**src/rtl/bcd_counter_disp.sv**
```systemverilog
// Purpose : multi-digit BCD up/down counter with prescaler, parallel load,
//           terminal-count pulse and per-digit active-low 7-segment decode.
// Latency : count/tc update on the tick edge; hex is combinational from count.
// Backpressure: none; the counter advances whenever a tick occurs.
//
// Ports:
//   clk, rst       clock and synchronous active-high reset
//   en             gates both the prescaler and count ticks
//   up_dn          1 = count up, 0 = count down
//   load, load_val parallel load (digits >9 load as 0), wins over a tick
//   blank_lz       blank leading zero digits (digit 0 always lit)
//   count          registered BCD value, digit i at [4i+3:4i]
//   hex            active-low segments, digit i at [7i+6:7i], bit0 = seg a
//   tc             one-cycle pulse coincident with the wrapped count value
module bcd_counter_disp #(
  parameter int DIGITS   = 4,
  parameter int PRESCALE = 50000000
) (
  input  logic                  clk,
  input  logic                  rst,
  input  logic                  en,
  input  logic                  up_dn,
  input  logic                  load,
  input  logic [4*DIGITS-1:0]   load_val,
  input  logic                  blank_lz,
  output logic [4*DIGITS-1:0]   count,
  output logic [7*DIGITS-1:0]   hex,
  output logic                  tc
);

  localparam int             PW       = (PRESCALE > 1) ? $clog2(PRESCALE) : 1;
  localparam logic [PW-1:0]  PRE_LAST = PW'(PRESCALE - 1);

  logic [PW-1:0]       pre;
  logic                tick;
  logic [4*DIGITS-1:0] cnt_step;
  logic [4*DIGITS-1:0] cnt_load;
  logic                wrap;
  logic [DIGITS-1:0]   blank;

  assign tick = en && (pre == PRE_LAST);

  // Ripple carry/borrow across digits in one cycle. The carry entering the
  // loop is the tick itself; if it survives every digit the counter wrapped.
  always_comb begin : step_logic
    logic       carry;
    logic [3:0] d;
    cnt_step = count;
    carry    = 1'b1;
    d        = 4'd0;
    for (int i = 0; i < DIGITS; i++) begin
      d = count[4*i +: 4];
      if (carry) begin
        if (up_dn) begin
          if (d == 4'd9) begin
            cnt_step[4*i +: 4] = 4'd0;
          end else begin
            cnt_step[4*i +: 4] = d + 4'd1;
            carry = 1'b0;
          end
        end else begin
          if (d == 4'd0) begin
            cnt_step[4*i +: 4] = 4'd9;
          end else begin
            cnt_step[4*i +: 4] = d - 4'd1;
            carry = 1'b0;
          end
        end
      end
    end
    wrap = carry;
  end

  // Non-BCD load digits are forced to 0 so count only ever holds 0..9.
  always_comb begin : load_logic
    logic [3:0] d;
    d = 4'd0;
    cnt_load = '0;
    for (int i = 0; i < DIGITS; i++) begin
      d = load_val[4*i +: 4];
      cnt_load[4*i +: 4] = (d > 4'd9) ? 4'd0 : d;
    end
  end

  always_ff @(posedge clk) begin
    if (rst) begin
      count <= '0;
      pre   <= '0;
      tc    <= 1'b0;
    end else if (load) begin
      count <= cnt_load;
      pre   <= '0;
      tc    <= 1'b0;
    end else begin
      tc <= tick && wrap;
      if (tick) begin
        count <= cnt_step;
        pre   <= '0;
      end else if (en) begin
        pre <= pre + 1'b1;
      end
    end
  end

  // Walk from the most significant digit down, tracking whether every digit
  // seen so far is zero.
  always_comb begin : blank_logic
    logic zero_above;
    logic dz;
    zero_above = 1'b1;
    dz         = 1'b0;
    blank      = '0;
    for (int i = DIGITS - 1; i >= 0; i--) begin
      dz         = (count[4*i +: 4] == 4'd0);
      blank[i]   = blank_lz && zero_above && dz && (i != 0);
      zero_above = zero_above && dz;
    end
  end

  function automatic logic [6:0] seg7(input logic [3:0] d);
    case (d)
      4'd0:    seg7 = 7'b1000000;
      4'd1:    seg7 = 7'b1111001;
      4'd2:    seg7 = 7'b0100100;
      4'd3:    seg7 = 7'b0110000;
      4'd4:    seg7 = 7'b0011001;
      4'd5:    seg7 = 7'b0010010;
      4'd6:    seg7 = 7'b0000010;
      4'd7:    seg7 = 7'b1111000;
      4'd8:    seg7 = 7'b0000000;
      4'd9:    seg7 = 7'b0010000;
      default: seg7 = 7'b1111111;
    endcase
  endfunction

  always_comb begin
    hex = '0;
    for (int i = 0; i < DIGITS; i++) begin
      hex[7*i +: 7] = blank[i] ? 7'b1111111 : seg7(count[4*i +: 4]);
    end
  end

endmodule

```
**config.mk**
```make
export PLATFORM = asap7
export DESIGN_NAME = bcd_counter_disp
export DESIGN_NICKNAME = d
export VERILOG_FILES = /design/src/rtl/bcd_counter_disp.sv
export SDC_FILE = /design/constraint.sdc
export NUM_CORES = 1
export LEC_CHECK = 0
export ABC_AREA = 1
export BUFFER_PORTS_ARGS = -buffer_cell BUFx4_ASAP7_75t_R
export CAP_MARGIN = 10
export CORE_MARGIN = 1
export CORE_UTILIZATION = 25
export CORNER = WC
export CTS_BUF_LIST = BUFx2_ASAP7_75t_R
export DETAILED_ROUTE_END_ITERATION = 8
export SLEW_MARGIN = 20
export SYNTH_ARGS = -nofsm -noshare
export SYNTH_HDL_FRONTEND = slang
export SYNTH_SLANG_ARGS = --single-unit
export TNS_END_PERCENT = 50
```
**constraint.sdc**
```tcl
# times in ps, capacitances in fF
create_clock -name clk -period 709 [get_ports clk]
set_input_delay 0 -clock clk [delete_from_list [all_inputs] [get_ports clk]]
set_output_delay 0 -clock clk [all_outputs]
set_load 1 [all_outputs]
```
==> run metrics, run 1 <==
run status finished clean; Worst EP required about 790 ps; largest net degree at the start of global routing 25; PortBufs 66; I/O pin cnt 67; # nets final just over 700; leakage power total ~1.0 uW; CP peak stage delay 115 ps; Resize count post-CTS 0; VDD IR max 702 uV; count of cell types in the netlist 37; max frequency 1610 MHz; Sink Count around 70; Yosys top cell by area DFFHQNx1; area of the multi-input gates 43.9 sq um; top-count cell post-synth NAND2x1; CP Max Fanout 8; RSZ-0062 raised after global routing no; detailed router's first-iteration violation count 60; cell row count 62; Design Area, Final between 80 and 90 sq um; warning count from the yosys run 1; FF+latch count, synth 71; Critical-path top delay cell DFFHQNx1; Die W 19.0 microns; fin. max-slew vios 0; Via density 6.08; TNS Setup 0 ps; Seq. cell area around 21 sq um; RePlAce Congestion 0.539; Core Area 284 sq um; synthesized area 72.1 sq um; Hold Fails Final Rpt 0; vias in the first global route 4763; DP Area 80.2 sq um; clk root buf BUFx2; Post-synth top cells NAND2x1 (86), INVx1 (82), DFFHQNx1 (71), NOR2x1 (67), OAI21x1 (67); critical path startpoint pre[15]; final period utilization 87.7%; pwr dens approximately 2700 nW/um^2; ratio of cells with drive above 1 in the final layout around 27%; Setup Viol. Count Final 0; Post-Syn Instances 625; Crit Path Category register to register; Post-Route WL 1430 microns; worst hold path type input pin to register; H-tree depth 3; maximum clock path buffer count 2; Initial DRT Pass Iterations 2; final cell count without fillers 823; FILL cells 1337; top cell type's share of synthesized area 28.7%; syn nets 647; DR WL/cell about 1.7 microns; drc violations 0; worst-skew pair later-pin latency 101 ps; worst-margin pin slew 230 ps; chip height ~19 microns; via count 5001; Cell Chain, Critical Path NOR2x1 -> NAND2x1 -> INVx2 -> NAND2x1 -> NOR2x1 -> AOI21x1 -> BUFx6f -> NOR2x1 -> NOR2x2 -> INVx1 -> NAND2x1 -> NAND2x1 -> XOR2x2; Initial Util 25.4%; Remaining Overflow, GRT 0; Clock transition at path regs about 55 ps; Crit path arrival time 701 ps; Most used DFF post-synth DFFHQNx1; Total GRT Usage 4.98%; diode count 0; final core area utilization between 20% and 30%; relative slew slack 28.0%; first-pass GRT wire length 2320 microns; crit-path most repeated cell NAND2x1; synth top area cells DFFHQNx1 (29%), OAI21x1 (11%), NAND2x1 (10%), NOR2x1 (8.1%), AOI21x1 (6.3%); CTS tree done; syn avg cell area about 0.12 sq um; post-route ant nets 0; Post-synth ARST share 0%; hpwl dp 1140 microns; register area share after synthesis 28.7%; Setup crit start kind register; Critical Path Sink Type register; Worst Skew 10.6 ps; number of placed cells counting well taps 792; Max Cap Violations 0; R2R Path Start pre[15]; DIE AREA roughly 360 sq um; Worst Hold Launch load_val[13]; Num CTS Buffers 9; Area Overhead vs Synth 14.4%; Min Hold Slack 8.45 ps; Final Critical Period 622 ps
[power by group]
part | internal (uW) | switching [uW]
registers | 101 | 4.56
clock network | 14.9 | 31.9
logic | 33.4 | 35.8
total | 149 | 72.2
[metal layers]
| metal | GRT usage (%) | vias up | routed length, microns |
|---|---|---|---|
| M5 | 1.50 | 0 | 46 |
| M1 | - | 2135 | - |
| M3 | 10.1 | 177 | 700 |
| M7 | 0 | - | 0 |
| M6 | 0 | 0 | 0 |
| M4 | 1.53 | 48 | 84 |
| M2 | 11.1 | 2641 | 603 |
[what timing repair did]
item / 4_1_cts / 5_1_grt
hold endpoints to repair: 39 / 2
hold buffers: 14 / 2
setup buffers: 0 / 0
[cell families (layout without fill, tap and decap cells)]
| group | count (synthesis) | count (layout) | synth area share [%] |
|---|---|---|---|
| AOI/OAI and AO/OA | 151 | 151 | 23.8 |
| xor gates and xnor gates | 13 | 13 | 2.89 |
| buffers and inverters | 129 | 203 | 10.5 |
| DFF | 71 | 71 | 28.7 |
| and+or+nand+nor | 261 | 261 | 34.2 |
[cell usage in the layout (no fill, tap or decap), drive strengths merged]
cell,synthesis,routed
AND3,34,34
BUF,27,98
OA22,1,1
AOI22,3,3
INV,102,105
AOI21,39,39
OA21,12,12
OR3,13,13
AND4,9,9
XOR2,12,12
NOR2,72,72
XNOR2,1,1
DFFHQN,71,71
AOI211,2,2
NOR3,7,7
OAI22,2,2
NAND3,4,4
OA211,3,3
OAI21,67,67
NAND2,94,94
AO22,1,1
AND5,2,2
AND2,22,22
OR4,1,1
OR2,3,3
AO21,21,21
[layout make-up]
class,instances,share of cell area [%]
multi-input cells,425,53.2
flip-flops and latches,71,25.1
repair buffers,86,10.0
inverters,102,5.96
well taps,124,4.38
clock buffers,12,1.06
clock inverters,3,0.300
[final timing paths]
| check | cells after the start | slack, ps | to |
|---|---|---|---|
| worst max register to register | 13 | 87 | hex[0] |
| worst max-delay path | 13 | 87 | hex[0] |
| worst min-delay path | 7 | 8 | count[15] |
| worst min register to register | 1 | 87 | pre[5] |
[critical path, delay by kind of cell (launching register included)]
family / cells / cell delay [ps]
simple gates: 8 / 236
flops: 1 / 115
buf+inv: 3 / 114
compound gates: 1 / 76
xor+xnor: 1 / 57
[metrics by stage]
| stage | power, uW | setup WS, ps |
|---|---|---|
| after detailed placement | 179 | 97.2 |
| after floorplan | 160 | 172 |
| final | 223 | 87.0 |
| after global routing | 232 | 52.0 |
| after CTS | 225 | 82.2 |
| after global placement | 180 | 107 |
Power figures use the tool's default switching activity.
==> inputs of run 2 (changes only) <==
Settings changed: RECOVER_POWER from default to 25.
==> run 2 against run 1 <==
  * Combinational power about the same
  * First-iteration DRC count up 1.7%
  * Largest cell class unchanged
  * Via count up 0.12%
  * Final cell count unchanged
  * Sequential power about the same
  * Power down 0.13%
  * Maximum frequency about the same
  * Highest routed layer unchanged
==> run metrics, run 2 (same netlist as run 1, synthesis figures left out) <==
clk root buf BUFx2; hpwl dp 1140 microns (unchanged); Post-Route WL 1430 microns (about the same); Buf/Inv on CP 3 (unchanged); Via density 6.08 (+0.12%); most frequent cells in the layout INVx1 (87), NAND2x1 (86), DFFHQNx1 (71); Core Area 284 sq um (unchanged); first-pass GRT wire length 2320 microns (unchanged); Worst Hold Launch load_val[13]; I/O pin cnt 67 (unchanged); run status finished clean; relative slew slack 28.4% (+0.34 points); RePlAce Congestion 0.539 (unchanged); Min Hold Slack 8.39 ps (-0.0607 ps); most common library cell in the layout ignoring fill and taps INVx1; R2R Setup Slk 87 ps (about the same); Crit path arrival time 701 ps (about the same); Setup crit start kind register; final cell count without fillers 823 (unchanged); cell row count 62 (unchanged); Num CTS Buffers 9 (unchanged); H-tree depth 3 (unchanged); RSZ-0062 raised after global routing no; worst-skew pair later-pin latency 101 ps (about the same); PortBufs 66 (unchanged); fin. max-slew vios 0 (unchanged); number of placed cells counting well taps 792 (unchanged); max frequency 1610 MHz (about the same); post-route ant nets 0 (unchanged); # nets final 717 (unchanged); TNS Setup 0 ps (unchanged); Initial DRT Pass Iterations 2 (unchanged); Area Overhead vs Synth 14.1%; Initial Util 25.4% (unchanged); Cell Chain, Critical Path NOR2x1 -> NAND2x1 -> INVx2 -> NAND2x1 -> NOR2x1 -> AOI21x1 -> BUFx6f -> NOR2x1 -> NOR2x2 -> INVx1 -> NAND2x1 -> NAND2x1 -> XOR2x2; ratio of cells with drive above 1 in the final layout 26.2% (-0.86 points); Remaining Overflow, GRT 0 (unchanged); Total GRT Usage 4.98% (unchanged); via count 5007 (+0.12%); reg2reg end hex[0]; final core area utilization 29.0% (-0.072 points); worst-margin pin slew 229 ps (-1.09 ps); VDD IR max 702 uV (about the same); leakage power total 0.996 uW (-0.94%); Clock transition at path regs 55 ps (about the same); Resize count post-CTS 0 (unchanged); detailed router's first-iteration violation count 61 (+1.7%); R2R Path Start pre[15]; Final Critical Period 622 ps (-0.0282 ps); DR WL/cell 1.74 microns (about the same); vias in the first global route 4763 (unchanged); CP peak stage delay 115 ps (about the same); Worst Skew 10.6 ps (-0.000100 ps); Reg2Reg Depth 13 (unchanged); Critical-path top delay cell DFFHQNx1; chip height 19.0 microns (unchanged); worst hold endpoint count[15]; maximum clock path buffer count 2 (unchanged); CP Max Fanout 8 (unchanged); DP Area 80.2 sq um (unchanged); pwr dens 2700 nW/um^2 (+0.11%); crit-path most repeated cell NAND2x1; largest net degree at the start of global routing 25 (unchanged); Design Area, Final 82.3 sq um (-0.25%); Sink Count 71 (unchanged); Die W 19.0 microns (unchanged); hold depth 7 (unchanged); Hold Fails Final Rpt 0 (unchanged); drc violations 0 (unchanged); Setup Viol. Count Final 0 (unchanged); CTS tree done; Crit Path Category register to register; delay-heaviest family, CP simple AND/OR/NAND/NOR gates; Worst EP required 788 ps (about the same); final period utilization 87.7% (about the same); diode count 0 (unchanged); Critical Path Sink Type register; Worst path depth 13 (unchanged); Max Cap Violations 0 (unchanged); DIE AREA 361 sq um (unchanged); worst hold path type input pin to register
## run 2: power breakdown
part / internal, uW / switching, uW / leakage, uW / total (uW)
clock: 14.9 / 31.9 / 0.0152 / 46.8
sequential: 101 / 4.44 / 0.190 / 106
combinational: 33.3 / 35.7 / 0.791 / 69.8
total: 149 / 72.0 / 0.996 / 222
## run 2: metrics by stage
step	total power, uW	worst slack (ps)
global route	231	52.0
CTS	225	82.2
floorplan	160	172
detailed placement	179	97.2
finish	222	87.0
global placement	180	107
## run 2: how the worst max path moves through the flow
stage,from,to,slack (ps)
6_report,pre[15],hex[0],87
5_1_grt,pre[15],hex[0],52
4_1_cts,pre[15],hex[0],82
3_5_place_dp,pre[15],hex[0],97
3_3_place_gp,pre[15],hex[0],107
2_1_floorplan,pre[15],hex[0],172
## run 2: worst reg2reg max path: stages, from the launching register on
cell      delay (ps)
DFFHQNx1         115
NOR2x1            40
NAND2x1           34
INVx2             21
NAND2x1           23
NOR2x1            22
AOI21x1           76
BUFx6f            60
NOR2x1            30
NOR2x2            32
INVx1             35
NAND2x1           31
NAND2x1           27
XOR2x2            57
## run 2: timing repair
| action | CTS | global route |
|---|---|---|
| setup buffers | 0 | 0 |
| endpoints found under the hold margin | 39 | 2 |
| hold buffers | 14 | 2 |
## run 2: area by class of cell
cell class / count / area (sq um)
multi-input combinational: 425 / 43.8
clock inverter: 3 / 0.248
timing repair buffer: 86 / 8.27
sequential: 71 / 20.7
tap: 124 / 3.62
clock buffer: 12 / 0.875
inverter: 102 / 4.77
fill: 1340 / 202
## run 2: metal layers
layer / wire length [microns] / track usage (%) / vias up
M2: 605 / 11.1 / 2649
M4: 82 / 1.53 / 48
M7: 0 / 0 / -
M3: 699 / 10.1 / 175
M1: - / - / 2135
M6: 0 / 0 / 0
M5: 46 / 1.50 / 0
==> inputs of run 3 (changes only) <==
Settings changed: CORE_UTILIZATION 25 to 43.
Clock period 709 ps to 640 ps, I/O delays scaled along.
==> run 3 against run 2 <==
  * Clock power up 12%
  * Largest power group unchanged
  * Sequential power up 10%
  * Design area down 0.73%
  * Critical path type unchanged
  * Register-to-register slack worse by 57 ps
  * Worst setup slack worse by 57 ps
  * Non-clock buffer count up 4
  * Final cell count down 3.0%
  * Power up 11%
  * First-iteration DRC count up 28%
==> run metrics, run 3 (same netlist as run 1, synthesis figures left out) <==
H-tree depth 3 (unchanged); post-route ant nets 0 (unchanged); first-pass GRT wire length 2290 microns (-1.3%); most frequent cells in the layout INVx1 (87), NAND2x1 (86), DFFHQNx1 (70); Clock transition at path regs 58 ps (+3 ps); run status finished clean; ratio of cells with drive above 1 in the final layout 27.0% (+0.81 points); PortBufs 66 (unchanged); TNS Setup 0 ps (unchanged); pwr dens 3020 nW/um^2 (+12%); Final Critical Period 610 ps (-12.3 ps); Critical-path top delay cell DFFHQNx1; R2R Path Start count[6]; Initial DRT Pass Iterations 3 (+1); most common library cell in the layout ignoring fill and taps INVx1; worst-skew pair later-pin latency 102 ps (+2 ps); detailed router's first-iteration violation count 78 (+28%); RSZ-0062 raised after global routing no; DIE AREA 224 sq um (-38%); Power Total 247 uW (+11%); chip height 15.0 microns (-21%); Cell Chain, Critical Path INVx1 -> NOR2x2 -> AOI21x1 -> NOR2x1 -> NAND2x2 -> NAND2x1 -> NAND2x2 -> NAND2x1 -> AOI21x1 -> OR2x2 -> NAND2x2 -> NAND2x2; Worst Hold Launch en; crit-path most repeated cell NAND2x2; Initial Util 44.0% (+19 points); Sink Count 71 (unchanged); leakage power total 1.00 uW (+0.47%); critical path startpoint count[6]; Setup Viol. Count Final 0 (unchanged); clk root buf BUFx2; cell row count 47 (-24%); RePlAce Congestion 0.545 (+1.1%); CTS tree done; Num CTS Buffers 9 (unchanged); delay-heaviest family, CP simple AND/OR/NAND/NOR gates; Worst Skew 9.98 ps (-0.597 ps); worst-margin pin slew 228 ps (-1.10 ps); diode count 0 (unchanged); Critical Path Sink Type register; Hold Fails Final Rpt 0 (unchanged); Worst EP required 721 ps (-67 ps); Post-Route WL 1370 microns (-4.4%); via count 5124 (+2.3%); hpwl dp 1090 microns (-5.0%); Area Overhead vs Synth 13.3%; Via density 6.42 (+5.5%); Setup crit start kind register; Die W 15.0 microns (-21%); worst hold path type input pin to register; I/O pin cnt 67 (unchanged); Total GRT Usage 7.80% (+2.8 points); Crit path arrival time 691 ps (-10 ps); drc violations 0 (unchanged); number of setup buffers added after CTS 0 (unchanged); # nets final 721 (+0.56%); largest net degree at the start of global routing 25 (unchanged); max frequency 1640 MHz (+2.0%); maximum clock path buffer count 2 (unchanged); Remaining Overflow, GRT 0 (unchanged); Max Cap Violations 0 (unchanged); VDD IR max 805 uV (+15%); fin. max-slew vios 0 (unchanged); Buf/Inv on CP 1 (-2); CP Max Fanout 6 (-2); vias in the first global route 4989 (+4.7%); final period utilization 95.3% (+7.5 points); CP peak stage delay 123 ps (+8 ps); Crit Path Category register to register; Core Area 164 sq um (-42%); DR WL/cell 1.72 microns (-1.4%); relative slew slack 28.7% (+0.34 points); FILL cells 909 (-32%)
## run 3: cell types whose count changed in the layout (fill, tap and decap cells not counted)
cell	delta
INVx2	+3
AO21x1	-1
AO21x2	+1
BUFx2	+1
BUFx3	+1
BUFx6f	-1
DFFHQNx1	-1
DFFHQNx2	+1
INVx3	+1
INVx4	+1
INVx5	-1
## run 3: metrics by stage
stage / hold slack (ps) / cell area [sq um] / util [%] / std cells / worst slack, ps
final: 10.7 / 81.7 / 49.9 / 798 / 30.3
after global routing: 0.0120 / 81.7 / 49.9 / 798 / 2.85
after CTS: 4.78 / 81.9 / 50.0 / 798 / 8.90
after detailed placement: 59.7 / 79.5 / 48.5 / 765 / 44.1
after global placement: 58.9 / 79.5 / 48.5 / 765 / 58.6
after floorplan: 26.7 / 72.1 / - / 625 / 103
## run 3: power by group
group | switching [uW] | total [uW] | internal [uW]
registers | 4.84 | 117 | 112
logic | 39.4 | 77.2 | 37.0
clock network | 38.0 | 52.4 | 14.3
## run 3: worst paths after layout
path              end  slack, ps  cells after the start
max          register         30                     12
min           pre[12]         11                      5
max reg2reg  register         30                     12
min reg2reg    pre[5]         87                      1
## run 3: tightest hold or removal path: stages
cell and delay, ps:
BUFx2 19, BUFx4 35, BUFx2 43, NAND2x1 21
AND3x1 25
## run 3: cell type report
| class | instances | area (sq um) | share of cell area [%] |
|---|---|---|---|
| well taps | 94 | 2.74 | 3.35 |
| clock inverters | 7 | 0.481 | 0.589 |
| inverters | 102 | 4.77 | 5.84 |
| clock buffers | 9 | 0.656 | 0.803 |
| multi-input cells | 425 | 43.8 | 53.7 |
| flip-flops and latches | 71 | 20.7 | 25.4 |
| repair buffers | 90 | 8.50 | 10.4 |
## run 3: what timing repair did
action | in CTS | in global routing
setup endpoints to repair | 0 | 8
resized for setup | 0 | 2
hold buffers | 17 | 0
hold endpoints to repair | 45 | 0
## run 3: routing by layer
layer | global-route usage [%] | part of all wire [%] | vias up | wire (microns)
M1 | - | - | 2144 | -
M2 | 16.1 | 39 | 2752 | 532
M3 | 16.7 | 52 | 177 | 719
M4 | 1.96 | 5.1 | 51 | 70
M5 | 2.96 | 3.4 | 0 | 47
M6 | 0 | 0 | 0 | 0
M7 | 0 | 0 | - | 0
